## src/rtl/dff_ms_write_sequencer_pkg.sv

```systemverilog
// Shared types and constants for the master-slave latch bank write sequencer.
package dff_ms_write_sequencer_pkg;

    typedef enum logic [2:0] {
        IDLE,
        MASTER,
        GAP_A,
        SLAVE,
        GAP_B,
        ACK
    } state_t;

    localparam logic [1:0] GRANT_NONE = 2'b00;
    localparam logic [1:0] GRANT_0    = 2'b01;
    localparam logic [1:0] GRANT_1    = 2'b10;

    // Counter must hold the largest reload value of either phase.
    function automatic int cnt_width(input int hold, input int gap);
        int m;
        m = (hold > gap) ? hold : gap;
        return (m < 1) ? 1 : $clog2(m + 1);
    endfunction

endpackage

```

## src/rtl/dff_ms_write_sequencer_rr_arbiter2.sv

```systemverilog
// Two-input round-robin arbiter; the pointer flop favours the requester not served last.
module rr_arbiter2
    import dff_ms_write_sequencer_pkg::*;
(
    input  logic       clk_i,
    input  logic       rst_ni,
    input  logic [1:0] req_i,
    input  logic       update_i,
    input  logic [1:0] served_i,
    output logic [1:0] winner_o
);

    logic ptr_q;

    always_comb begin
        winner_o = GRANT_NONE;
        if (req_i == 2'b11) begin
            winner_o = ptr_q ? GRANT_1 : GRANT_0;
        end else if (req_i[0]) begin
            winner_o = GRANT_0;
        end else if (req_i[1]) begin
            winner_o = GRANT_1;
        end
    end

    always_ff @(posedge clk_i or negedge rst_ni) begin
        if (!rst_ni) begin
            ptr_q <= 1'b0;
        end else if (update_i) begin
            ptr_q <= (served_i == GRANT_0);
        end
    end

endmodule

```

## src/rtl/dff_ms_write_sequencer.sv

```systemverilog
// Write sequencer for a two-rank latch bank: arbitrates, drives non-overlapping
// master/slave enables, verifies readback and acknowledges the winner.
module dff_ms_write_sequencer
    import dff_ms_write_sequencer_pkg::*;
#(
    parameter int WIDTH       = 8,
    parameter int HOLD_CYCLES = 2,
    parameter int GAP_CYCLES  = 1
) (
    input  logic             input_clock1_clk_1,
    input  logic             input_push_button1_rst_n_2,
    input  logic             req0,
    input  logic [WIDTH-1:0] data0,
    output logic             ack0,
    input  logic             req1,
    input  logic [WIDTH-1:0] data1,
    output logic             ack1,
    input  logic [WIDTH-1:0] q_in,
    input  logic             err_clr,
    output logic             master_en,
    output logic             slave_en,
    output logic [WIDTH-1:0] latch_d,
    output logic [1:0]       grant,
    output logic             busy,
    output logic             err
);

    localparam int CW = cnt_width(HOLD_CYCLES, GAP_CYCLES);
    localparam logic [CW-1:0] HOLD_LD = CW'(HOLD_CYCLES - 1);
    localparam logic [CW-1:0] GAP_LD  = CW'(GAP_CYCLES - 1);

    state_t           state_q;
    logic [CW-1:0]    cnt_q;
    logic [1:0]       grant_q;
    logic [WIDTH-1:0] latch_d_q;
    logic             master_en_q;
    logic             slave_en_q;
    logic             ack0_q;
    logic             ack1_q;
    logic             busy_q;
    logic             err_q;

    logic [1:0]       winner;
    logic             mismatch_d;
    logic             arb_update;

    assign arb_update = (state_q == ACK);

    rr_arbiter2 u_arb (
        .clk_i    (input_clock1_clk_1),
        .rst_ni   (input_push_button1_rst_n_2),
        .req_i    ({req1, req0}),
        .update_i (arb_update),
        .served_i (grant_q),
        .winner_o (winner)
    );

    always_comb begin
        mismatch_d = (state_q == GAP_B) && (cnt_q == '0) && (q_in != latch_d_q);
    end

    always_ff @(posedge input_clock1_clk_1 or negedge input_push_button1_rst_n_2) begin
        if (!input_push_button1_rst_n_2) begin
            state_q     <= IDLE;
            cnt_q       <= '0;
            grant_q     <= GRANT_NONE;
            latch_d_q   <= '0;
            master_en_q <= 1'b0;
            slave_en_q  <= 1'b0;
            ack0_q      <= 1'b0;
            ack1_q      <= 1'b0;
            busy_q      <= 1'b0;
            err_q       <= 1'b0;
        end else begin
            // Set dominates a coincident clear.
            err_q <= (err_q & ~err_clr) | mismatch_d;
            case (state_q)
                IDLE: begin
                    if (winner != GRANT_NONE) begin
                        grant_q     <= winner;
                        latch_d_q   <= (winner == GRANT_0) ? data0 : data1;
                        master_en_q <= 1'b1;
                        busy_q      <= 1'b1;
                        cnt_q       <= HOLD_LD;
                        state_q     <= MASTER;
                    end
                end
                MASTER: begin
                    if (cnt_q == '0) begin
                        master_en_q <= 1'b0;
                        cnt_q       <= GAP_LD;
                        state_q     <= GAP_A;
                    end else begin
                        cnt_q <= cnt_q - 1'b1;
                    end
                end
                GAP_A: begin
                    if (cnt_q == '0) begin
                        slave_en_q <= 1'b1;
                        cnt_q      <= HOLD_LD;
                        state_q    <= SLAVE;
                    end else begin
                        cnt_q <= cnt_q - 1'b1;
                    end
                end
                SLAVE: begin
                    if (cnt_q == '0) begin
                        slave_en_q <= 1'b0;
                        cnt_q      <= GAP_LD;
                        state_q    <= GAP_B;
                    end else begin
                        cnt_q <= cnt_q - 1'b1;
                    end
                end
                GAP_B: begin
                    if (cnt_q == '0) begin
                        ack0_q  <= grant_q[0];
                        ack1_q  <= grant_q[1];
                        cnt_q   <= '0;
                        state_q <= ACK;
                    end else begin
                        cnt_q <= cnt_q - 1'b1;
                    end
                end
                ACK: begin
                    ack0_q  <= 1'b0;
                    ack1_q  <= 1'b0;
                    grant_q <= GRANT_NONE;
                    busy_q  <= 1'b0;
                    cnt_q   <= '0;
                    state_q <= IDLE;
                end
                default: begin
                    state_q <= IDLE;
                end
            endcase
        end
    end

    assign ack0      = ack0_q;
    assign ack1      = ack1_q;
    assign master_en = master_en_q;
    assign slave_en  = slave_en_q;
    assign latch_d   = latch_d_q;
    assign grant     = grant_q;
    assign busy      = busy_q;
    assign err       = err_q;

endmodule
```

## config.mk

```make
export PLATFORM = ihp-sg13g2
export DESIGN_NAME = dff_ms_write_sequencer
export DESIGN_NICKNAME = d
export VERILOG_FILES = /design/src/rtl/dff_ms_write_sequencer_pkg.sv /design/src/rtl/dff_ms_write_sequencer_rr_arbiter2.sv /design/src/rtl/dff_ms_write_sequencer.sv
export SDC_FILE = /design/constraint.sdc
export NUM_CORES = 1
export LEC_CHECK = 0
export ABC_AREA = 1
export BUFFER_PORTS_ARGS = -buffer_cell sg13g2_buf_4
export CORE_MARGIN = 22
export CORE_UTILIZATION = 46
export CTS_CLUSTER_DIAMETER = 40
export DETAILED_ROUTE_END_ITERATION = 12
export GPL_ROUTABILITY_DRIVEN = 1
export GPL_TIMING_DRIVEN = 0
export PLACE_DENSITY = 0.79
export SETUP_SLACK_MARGIN = 0.1
export SLEW_MARGIN = 30
export SYNTH_ARGS = -nofsm -noshare
export SYNTH_HDL_FRONTEND = slang
export SYNTH_SLANG_ARGS = --single-unit
```

## constraint.sdc

```tcl
create_clock -name input_clock1_clk_1 -period 0.8 [get_ports input_clock1_clk_1]
set_clock_uncertainty 0.05 [all_clocks]
set_input_delay 0.08 -clock input_clock1_clk_1 [delete_from_list [all_inputs] [get_ports input_clock1_clk_1]]
set_output_delay 0.08 -clock input_clock1_clk_1 [all_outputs]
set_load 0.05 [all_outputs]
```

### Word-level counts from Yosys, hierarchy flattened

Cells that the tools add are included.

* bitwise gates (word level): 3
* reduce and logical (&&, ||, !) cells: 18
* multiplexer cells: 27
* $add $sub $neg: 1
* equality and inequality tests: 14

Operator list (number)
* $mux W2: 8
* $mux W3: 5
* $pmux W3 S5: 1
* $pmux W1 S2: 5
* $reduce_bool A2 Y1: 5
* $mux W8: 1
* $ne A2 B2 Y1 const B: 4
* $ne A8 B8 Y1: 1
* $pmux W2 S4: 1
* $reduce_and A2 Y1: 4
* $eq A3 B2 Y1 const B: 2
* $eq A3 B3 Y1 const B: 2
* $reduce_and A3 Y1: 2
* $mux W1: 5
* $reduce_and A5 Y1: 1
* $eq A2 B1 Y1 const B: 2
* $pmux W2 S2: 1
* $reduce_bool A4 Y1: 1
* $eq A3 B1 Y1 const B: 1
* $logic_not A3 Y1: 1
* $reduce_or A3 Y1: 1
* $eq A2 B2 Y1 const B: 1
* $logic_and A1 B1 Y1: 2
* $logic_not A2 Y1: 1
* 5 further kinds: 5

* input port bits: 29
* register bits: 22
* word-level logic and storage cells: 74
* output and inout port bits: 16

### Longest topological paths before layout

Gate-level depths: netlist of the first run.

* depth in word-level cells: 6
* mapped depth: 9
* mapped depth without buffers: 9

### Hierarchy

From an unflattened synthesis of the first run, not the netlist that was laid out.

* cells, all modules: 153
* area, all modules: 2182.6 µm²

By module, submodules not included
* dff_ms_write_sequencer: instances 1, seq. area each 1028.8 µm², cells an instance 144, area each 2068.3 µm²
* rr_arbiter2: instances 1, seq. area each 49.0 µm², cells an instance 9, area each 114.3 µm²

==> flow_metrics.env, run 1 <==
export IMPL_diodes=0
export IMPL_wl_per_cell_um=26.70
export IMPL_max_freq_mhz=981.9
export IMPL_grt_max_degree=9
export IMPL_r2r_start="state_q[2]$_DFFE_PN0P_"
export IMPL_hold_path_class="in2reg"
export IMPL_nNetsFinal=258
export IMPL_rr_endpoint="state_q[1]$_DFFE_PN0P_"
export IMPL_power_frac_seq_pct=39.0
export IMPL_rows=17
export IMPL_relSlewSlack_pct=90.27
export IMPL_yosys_area_top_type="dfrbpq_1"
export IMPL_numCtsBuffers=5
export IMPL_p_comb_share_pct=55.1
export IMPL_core_um2=4349
export IMPL_violations="negative setup slack"
export IMPL_worst_r2r_setup_slack_ps=-220
export IMPL_postRouteAntennaNets=0
export IMPL_min_delay_path_depth=3
export IMPL_status="complete, but fails checks"
export IMPL_worstPathArrival_ps=1060
export IMPL_drtIter0Drc=74
export IMPL_setup_viol=22
export IMPL_r2r_worst_path_cells=10
export IMPL_area_growth_pct=64.94
export IMPL_portBuffers=44
export IMPL_htree_levels=2
export IMPL_rsz0062_at_grt="yes"
export IMPL_clk_pin_slew_ps=70
export IMPL_p_sw_mw=2.343
export IMPL_dieArea_um2=12580
export IMPL_drt_wl_total_um=6114
export IMPL_ys_seq_elements=22
export IMPL_timing_final_hold_violations=0
export IMPL_slew_violations=0
export IMPL_synth_cells=146
export IMPL_postSynthAreaPerCell_um2=14.64
export IMPL_die_x_um=112.2
export IMPL_yosysWarnings=1
export IMPL_tap_cells=0
export IMPL_worst_setup_path_end_kind="flip-flop"
export IMPL_cp_start_kind="flip-flop"
export IMPL_power_density_nw_per_um2=1823
export IMPL_clkPwrFrac_pct=5.9
export IMPL_ys_flop_type="dfrbpq_1"
export IMPL_antenna_found_initial=0
export IMPL_min_delay_start="data0[5]"
export IMPL_min_to="latch_d[5]$_DFFE_PN0P_"
export IMPL_grt_use_total_pct=6.587
export IMPL_power_leakage_nw=92.24
export IMPL_grt_pass1_vias=1294
export IMPL_insertion_delay_ps=200
export IMPL_tns_ps=-3590
export IMPL_final_util_pct=81.06
export IMPL_critPathMaxFanout=4
export IMPL_period_needed_ps=1018
export IMPL_vias_per_cell=5.659
export IMPL_overflow=0
export IMPL_synth_top_area_share_pct=50.43
export IMPL_critPathKind="reg2reg"
export IMPL_setup_slack_ps=-218.4
export IMPL_globalplace_congestion=0.5315
export IMPL_start_util_pct=49.14
export IMPL_synthesis_area_um2=2137
export IMPL_vdd_drop_max_mv=38.58
export IMPL_crit_required_ps=840
export IMPL_yosys_top_cells_count="29 x nand2_1, 23 x inv_1, 22 x dfrbpq_1, 13 x a21oi_1, 11 x nor2_1"
export IMPL_cts_sinks=22
export IMPL_cap_violations=0
export IMPL_syn_num_nets=175
export IMPL_synth_cell_types=21
export IMPL_startpoint="state_q[2]$_DFFE_PN0P_"
export IMPL_drive_gt1_share_pct=44.54
export IMPL_io_pins=45
export IMPL_fp_dieH_um=112.2
export IMPL_place_hpwl_um=4144
export IMPL_drc=0
export IMPL_cts_path_max_buffers=2
export IMPL_cts_tree="done"
export IMPL_synth_most_common_cell="nand2_1"
export IMPL_cts_root_buf="buf_2"
export IMPL_fin_crit_sh_pct=127.3
export IMPL_drv_fanout=0
export IMPL_ys_seq_area_share_pct=50.43
export IMPL_grt_pass1_wl_um=8870
export IMPL_vias=1296
export IMPL_p_int_mw=4.085
export IMPL_worstMarginPinSlew_ps=243.9
export IMPL_swShare_pct=36.45
export IMPL_synth_area_leaders="dfrbpq_1 50%, nand2_1 9.8%, inv_1 5.9%, a21oi_1 5.5%, a22oi_1 4.1%"
export IMPL_dr_pass1_iters=4
[layer usage]
metal	up-vias	wire, um	global-route usage, %
Metal1	654	-	-
Metal2	607	3616	18.32
Metal3	35	2342	9.233
Metal4	0	155	0
Metal5	-	0	0
[final cells by class]
| cell class | count | area, um^2 |
|---|---|---|
| Multi-Input combinational cell | 96 | 963.4 |
| Clock buffer | 5 | 45.36 |
| Fill cell | 156 | 823.7 |
| Clock inverter | 2 | 10.89 |
| Inverter | 25 | 145.2 |
| Sequential cell | 22 | 1101 |
| Buffer | 3 | 78.02 |
| Timing Repair Buffer | 76 | 1181 |
[stage by stage]
step	total power [mW]	area (um^2)	std cells	worst slack, ps	hold WS [ps]
after global routing	6.704	3525	229	-273.9	-2.239
after detailed placement	4.895	2883	198	-517.5	208.9
after global placement	4.769	2825	190	-139.2	205.4
after CTS	5.862	3308	223	-159.4	1.874
final	6.427	3525	229	-218.4	11.72
after floorplan	4.037	2186	146	-44.04	127.0
[state kept, by name, indices dropped and copies added, names as in the netlist]
name and count:
grant 2, err 1, ack1 1, ack0 1, slave_en 1, busy 1
master_en 1, state_q 3, u_arb.ptr_q 1, cnt_q 2, latch_d 8
[worst max-delay path by stage]
stage | to | slack, ps | cells after the start
2_1_floorplan | latch_d[0]$_DFFE_PN0P_ | -40 | 5
3_3_place_gp | grant[1]$_DFFE_PN0P_ | -140 | 4
3_5_place_dp | latch_d[3]$_DFFE_PN0P_ | -520 | 7
4_1_cts | latch_d[3]$_DFFE_PN0P_ | -160 | 7
5_1_grt | latch_d[1]$_DFFE_PN0P_ | -270 | 7
6_report | state_q[1]$_DFFE_PN0P_ | -220 | 10
[power by group through the flow]
stage	sequential (mW)	clock [mW]	combinational [mW]
after floorplan	2.99	0	1.04
after global placement	2.47	0	2.30
after detailed placement	2.49	0	2.40
after CTS	2.42	0.371	3.07
after global routing	2.53	0.432	3.74
final	2.51	0.380	3.54
[placed cells by master, fill, tap and decap left out, drive strengths merged, types with 5 or more instances in the layout]
cell type | synthesis | layout
a21oi | 13 | 13
a22oi | 8 | 8
buf | 3 | 80
dfrbpq | 22 | 22
inv | 25 | 27
nand2 | 31 | 31
nand2b | 6 | 6
nor2 | 11 | 11
nor3 | 5 | 5
o21ai | 9 | 9
xnor2 | 5 | 5
[what timing repair did]
item                                    4_1_cts  5_1_grt
resized for setup                            33       23
hold buffers                                  2        2
setup buffers                                16        4
pin swaps                                     7        5
endpoints found under the setup margin       23       37
endpoints found under the hold margin         2        2
[cells by family (layout without fill, tap and decap cells)]
kind of cell	Yosys count	in the layout	synth area share (%)
AOI/OAI and AO/OA	30	30	13.40
DFF	22	22	50.43
buffers and inverters	28	111	8.745
and+or+nand+nor	59	59	22.67
xor gates and xnor gates	7	7	4.754
[worst max-delay path, stage by stage, from the launching register on]
cell	delay, ps
dfrbpq_2	210
buf_2	100
inv_2	60
nand2_2	80
nor2_2	80
nor2_2	50
nand2_2	60
nand2_2	80
nand2_1	50
nand2_1	50
nand2_1	30
Note: power is estimated with default switching activity, not from simulation.
==> run 2, diff against run 1 <==
- BUFFER_PORTS_ARGS: -buffer_cell sg13g2_buf_4 -> unset
- CORE_UTILIZATION: 46 -> 55
- DONT_BUFFER_PORTS: unset -> 1
- PLACE_DENSITY: 0.79 -> 0.78
==> run 2 against run 1 <==
The run ends with negative hold slack, negative setup slack unresolved. Via count shrank 8.4%. First-iteration DRC count grew 34%. Design area shrank 17%. Sequential power grew 23%. Hold slack lost 110 ps. Routed wire length shrank 4.9%. Setup slack gained 11 ps. Global-route usage grew 0.66 points. Critical path type unchanged.
==> flow_metrics.env, run 2 (synthesis results as in run 1) <==
export IMPL_status="complete, but fails checks"
export IMPL_violations="negative hold slack, negative setup slack"
export IMPL_grt_max_degree=23
export IMPL_tns_ps=-3669
export IMPL_dieArea_um2=11310
export IMPL_setup_viol=22
export IMPL_insertion_delay_ps=220
export IMPL_vias=1187
export IMPL_cts_tree="done"
export IMPL_dp_cells=150
export IMPL_dr_pass1_iters=4
export IMPL_cts_path_max_buffers=2
export IMPL_timing_final_hold_violations=22
export IMPL_wl_per_cell_um=30.59
export IMPL_multi_input_area_um2=943.5
export IMPL_fp_dieH_um=106.3
export IMPL_grt_pass1_vias=1163
export IMPL_final_util_pct=77.81
export IMPL_area_growth_pct=36.33
export IMPL_slowest_delay_ps=210
export IMPL_r2r_worst_path_cells=7
export IMPL_path_delay_family="buffers and inverters"
export IMPL_rows=16
export IMPL_start_util_pct=57.07
export IMPL_path_depth=7
export IMPL_rsz0062_at_grt="yes"
export IMPL_power_density_nw_per_um2=1893
export IMPL_antenna_found_initial=0
export IMPL_whs_ps=-98.60
export IMPL_drc=0
export IMPL_globalplace_congestion=0.5243
export IMPL_nFillCells=122
export IMPL_cts_sinks=22
export IMPL_drtIter0Drc=99
export IMPL_worstPathArrival_ps=1030
export IMPL_relSlewSlack_pct=89.64
export IMPL_worstMarginPinSlew_ps=259.7
export IMPL_clk_pin_slew_ps=90
export IMPL_vdd_drop_max_mv=14.43
export IMPL_vias_per_cell=6.247
export IMPL_crit_required_ps=820
export IMPL_power_total_mw=5.517
export IMPL_pre_cts_slack_ps=-510.7
export IMPL_setup_slack_ps=-207.8
export IMPL_grt_pass1_wl_um=8395
export IMPL_grt_use_total_pct=7.243
export IMPL_cap_violations=0
export IMPL_power_leakage_nw=83.96
export IMPL_hold_path_class="in2async"
export IMPL_regArea_um2=1114
export IMPL_die_x_um=106.3
export IMPL_htree_levels=2
export IMPL_cp_start_kind="flip-flop"
export IMPL_overflow=0
export IMPL_postRouteAntennaNets=0
export IMPL_drive_gt1_share_pct=32.63
export IMPL_critPathSlowestCell="dfrbpq_2"
export IMPL_final_area_um2=2914
export IMPL_nNetsFinal=218
export IMPL_fin_crit_sh_pct=126.0
export IMPL_critPathKind="reg2reg"
export IMPL_slew_violations=0
export IMPL_portBuffers=0
export IMPL_tap_cells=0
export IMPL_core_um2=3745
export IMPL_worst_setup_path_end_kind="flip-flop"
export IMPL_cts_root_buf="buf_2"
export IMPL_crit_top_cell="buf_16"
export IMPL_final_cell_mix="23 x nand2_1, 22 x inv_1, 20 x dfrbpq_2, 18 x dlygate4sd3_1, 12 x a21oi_1"
export IMPL_critPathMaxFanout=8
export IMPL_place_hpwl_um=3474
export IMPL_numCtsBuffers=5
export IMPL_cp_cell_sequence="nor3_2, nand2b_2, buf_8, buf_16, buf_16, buf_16, a22oi_1"
export IMPL_drv_fanout=0
export IMPL_max_freq_mhz=992.2
export IMPL_cp_buffers_inverters=4
export IMPL_period_needed_ps=1008
export IMPL_diodes=0
export IMPL_fin_cells=190
export IMPL_largest_reg_flops=8
export IMPL_final_common_cell="nand2_1"
export IMPL_place_area_um2=2215
export IMPL_io_pins=45
export IMPL_drt_wl_total_um=5813
[run 2: area by class of cell]
| cell class | count | share of cell area, % |
|---|---|---|
| Timing Repair Buffer | 36 | 19.30 |
| Clock inverter | 2 | 0.3736 |
| Clock buffer | 6 | 1.806 |
| Sequential cell | 22 | 38.23 |
| Buffer | 3 | 2.677 |
| Multi-Input combinational cell | 96 | 32.38 |
| Inverter | 25 | 5.230 |
[run 2: path summary, 6_finish.rpt]
path	start	end	slack, ps
max reg2reg	state_q[0]$_DFFE_PN0P_	latch_d[6]$_DFFE_PN0P_	-210
max	state_q[0]$_DFFE_PN0P_	latch_d[6]$_DFFE_PN0P_	-210
max in group asynchronous	input_push_button1_rst_n_2	busy$_DFFE_PN0P_	750
min	input_push_button1_rst_n_2	state_q[2]$_DFFE_PN0P_	-100
min reg2reg	cnt_q[1]$_DFFE_PN0P_	cnt_q[1]$_DFFE_PN0P_	250
min in group input_clock1_clk_1	req1	state_q[1]$_DFFE_PN0P_	90
[run 2: repair_timing]
action / CTS / global route
endpoints found under the setup margin: 22 / 30
setup buffers: 11 / 3
pin swaps: 6 / 7
cloned: 0 / 0
resized for setup: 29 / 18
hold endpoints to repair: 32 / 23
hold buffers: 17 / 1
[run 2: worst register-to-register path: cells and delay by family (launching register included)]
family	cells	stage delay, ps
buffers and inverters	4	300
and+or+nand+nor	2	210
DFF	1	210
AOI/OAI and AO/OA	1	90
[run 2: layer usage]
layer,global-route usage [%],routed length (um),vias to the layer above
Metal3,8.822,2031,79
Metal5,0,0,-
Metal2,21.80,3207,538
Metal4,0.1776,574,0
Metal1,-,-,570
[run 2: report_power, final]
part,internal [mW],switching (mW),total [mW]
combinational,1.01,1.02,2.03
clock,0.147,0.254,0.400
sequential,2.24,0.842,3.08
==> run 3, diff against run 2 <==
- CORE_AREA: unset -> 22 22 85 88
- CORE_MARGIN: 22 -> unset
- CORE_UTILIZATION: 55 -> unset
- DIE_AREA: unset -> 0 0 107 110
- HOLD_SLACK_MARGIN: unset -> 0.05
- PLACE_DENSITY: 0.78 -> 0.75
- clock period: 0.8 -> 1.15 ns (I/O delays scaled with it)
==> run 3 against run 2 <==
The run now ends clean. Fmax decreased by 0.31%. Global-route usage is 1.1 points lower. Design area is 6.4% lower. Largest power group unchanged.
==> flow_metrics.env, run 3 (synthesis results as in run 1) <==
export IMPL_status="finished, final reports clean"
export IMPL_worst_r2r_setup_slack_ps=140
export IMPL_metal4_length_um=426
export IMPL_rsz0062_at_grt="yes"
export IMPL_whs_ps=88.25
export IMPL_tap_cells=0
export IMPL_largest_reg_flops=8
export IMPL_critPathMaxFanout=4
export IMPL_cts_root_buf="buf_2"
export IMPL_dieArea_um2=11770
export IMPL_fp_dieH_um=110
export IMPL_slew_violations=0
export IMPL_grt_pass1_wl_um=7567
export IMPL_overflow=0
export IMPL_nFillCells=180
export IMPL_worstMarginPinSlew_ps=273.7
export IMPL_cp_buffers_inverters=2
export IMPL_grt_use_total_pct=6.191
export IMPL_core_um2=4041
export IMPL_drc=0
export IMPL_grt_pass1_vias=1147
export IMPL_globalplace_congestion=0.4825
export IMPL_relSlewSlack_pct=89.08
export IMPL_cts_path_max_buffers=2
export IMPL_final_common_cell="nand2_1"
export IMPL_htree_levels=2
export IMPL_path_delay_family="simple AND/OR/NAND/NOR gates"
export IMPL_cap_violations=0
export IMPL_min_to="grant[1]$_DFFE_PN0P_"
export IMPL_vias=1144
export IMPL_grt_max_degree=23
export IMPL_power_density_nw_per_um2=1283
export IMPL_period_needed_ps=1011
export IMPL_final_cell_mix="28 x nand2_1, 24 x inv_1, 19 x dlygate4sd3_1, 15 x dfrbpq_1, 13 x a21oi_1"
export IMPL_critPathKind="reg2reg"
export IMPL_cp_cell_sequence="buf_2, inv_2, nand2_2, nor2_2, nor2_2, nand2_2, nand2_2, nand2_1, nand2_1, nand2_1"
export IMPL_wl_per_cell_um=27.55
export IMPL_portBuffers=0
export IMPL_worst_setup_path_end_kind="flip-flop"
export IMPL_numCtsBuffers=5
export IMPL_cts_tree="done"
export IMPL_grt_use_metal4_pct=1.634
export IMPL_vias_per_cell=6.118
export IMPL_drv_fanout=0
export IMPL_rr_endpoint="state_q[1]$_DFFE_PN0P_"
export IMPL_wl_metal3_um=1927
export IMPL_diodes=0
export IMPL_rows=17
export IMPL_r2r_worst_path_cells=10
export IMPL_slowest_delay_ps=210
export IMPL_drtIter0Drc=55
export IMPL_area_growth_pct=27.59
export IMPL_min_delay_start="req0"
export IMPL_die_x_um=107
export IMPL_nNetsFinal=216
export IMPL_wl_metal2_um=2790
export IMPL_drt_wl_total_um=5151
export IMPL_start_util_pct=52.90
export IMPL_timing_final_hold_violations=0
export IMPL_setup_viol=0
export IMPL_gr_usage_metal3_pct=7.643
export IMPL_dr_pass1_iters=4
export IMPL_metal2_usage_pct=16.71
export IMPL_clk_pin_slew_ps=70
export IMPL_cts_sinks=22
export IMPL_antenna_found_initial=0
export IMPL_crit_required_ps=1190
export IMPL_max_freq_mhz=989.2
export IMPL_drive_gt1_share_pct=19.79
export IMPL_postRouteAntennaNets=0
export IMPL_place_hpwl_um=3553
export IMPL_busiest_layer="Metal2"
export IMPL_critPathSlowestCell="dfrbpq_2"
export IMPL_min_delay_path_depth=4
export IMPL_power_leakage_nw=104.7
export IMPL_worstPathArrival_ps=1050
export IMPL_tns_ps=0
export IMPL_r2r_start="state_q[2]$_DFFE_PN0P_"
export IMPL_hold_path_class="in2reg"
export IMPL_cp_start_kind="flip-flop"
export IMPL_insertion_delay_ps=200
export IMPL_vdd_drop_max_mv=9.695
export IMPL_fin_crit_sh_pct=87.91
export IMPL_io_pins=45
run 3: what timing repair did:
item | in CTS | in global routing
pin swaps | 1 | 4
setup buffers | 5 | 3
endpoints found under the setup margin | 11 | 16
hold buffers | 19 | 0
hold endpoints to repair | 32 | 0
gates resized for setup | 7 | 21
run 3: layer usage:
layer   part of all wire, %  up-vias
Metal2                   54      526
Metal5                 0.14        -
Metal4                  8.3        2
Metal1                    -      567
Metal3                   37       49
run 3: worst reg2reg max path, stage by stage (launching register included):
cell and delay, ps:
dfrbpq_2 210, buf_2 100, inv_2 60, nand2_2 80, nor2_2 80, nor2_2 50, nand2_2 60, nand2_2 80
nand2_1 50, nand2_1 50, nand2_1 30
run 3: through the flow:
step	power (mW)	std cells	setup slack (ps)	area [um^2]	utilization, %
2_1_floorplan	2.718	146	255.2	2137	-
3_3_place_gp	2.896	146	164.4	2137	52.90
3_5_place_dp	2.971	150	-125.7	2166	53.61
4_1_cts	3.335	181	100.4	2586	63.99
5_1_grt	3.670	187	75.38	2727	67.49
6_report	3.498	187	139.1	2727	67.49
run 3: how the worst max path moves through the flow:
stage / to / cells past startpoint / from / slack, ps
4_1_cts: latch_d[1]$_DFFE_PN0P_ / 7 / state_q[1]$_DFFE_PN0P_ / 100
3_5_place_dp: latch_d[3]$_DFFE_PN0P_ / 7 / state_q[0]$_DFFE_PN0P_ / -130
2_1_floorplan: err$_DFF_PN0_ / 6 / latch_d[7]$_DFFE_PN0P_ / 260
3_3_place_gp: err$_DFF_PN0_ / 6 / latch_d[7]$_DFFE_PN0P_ / 160
5_1_grt: state_q[1]$_DFFE_PN0P_ / 10 / state_q[2]$_DFFE_PN0P_ / 80
6_report: state_q[1]$_DFFE_PN0P_ / 10 / state_q[2]$_DFFE_PN0P_ / 140
run 3: final cells by class:
| class | instances | area [um^2] | area share [%] |
|---|---|---|---|
| Buffer | 3 | 47.17 | 1.730 |
| Sequential cell | 22 | 1090 | 39.99 |
| Multi-Input combinational cell | 96 | 916.3 | 33.60 |
| Timing Repair Buffer | 34 | 475.4 | 17.43 |
| Clock buffer | 5 | 45.36 | 1.663 |
| Inverter | 25 | 141.5 | 5.190 |
| Clock inverter | 2 | 10.89 | 0.3992 |
run 3: power by group:
part / switching, mW / total [mW] / internal (mW)
Combinational: 0.627 / 1.14 / 0.518
Sequential: 0.574 / 2.09 / 1.52
Clock: 0.168 / 0.261 / 0.0924
Total: 1.37 / 3.50 / 2.13
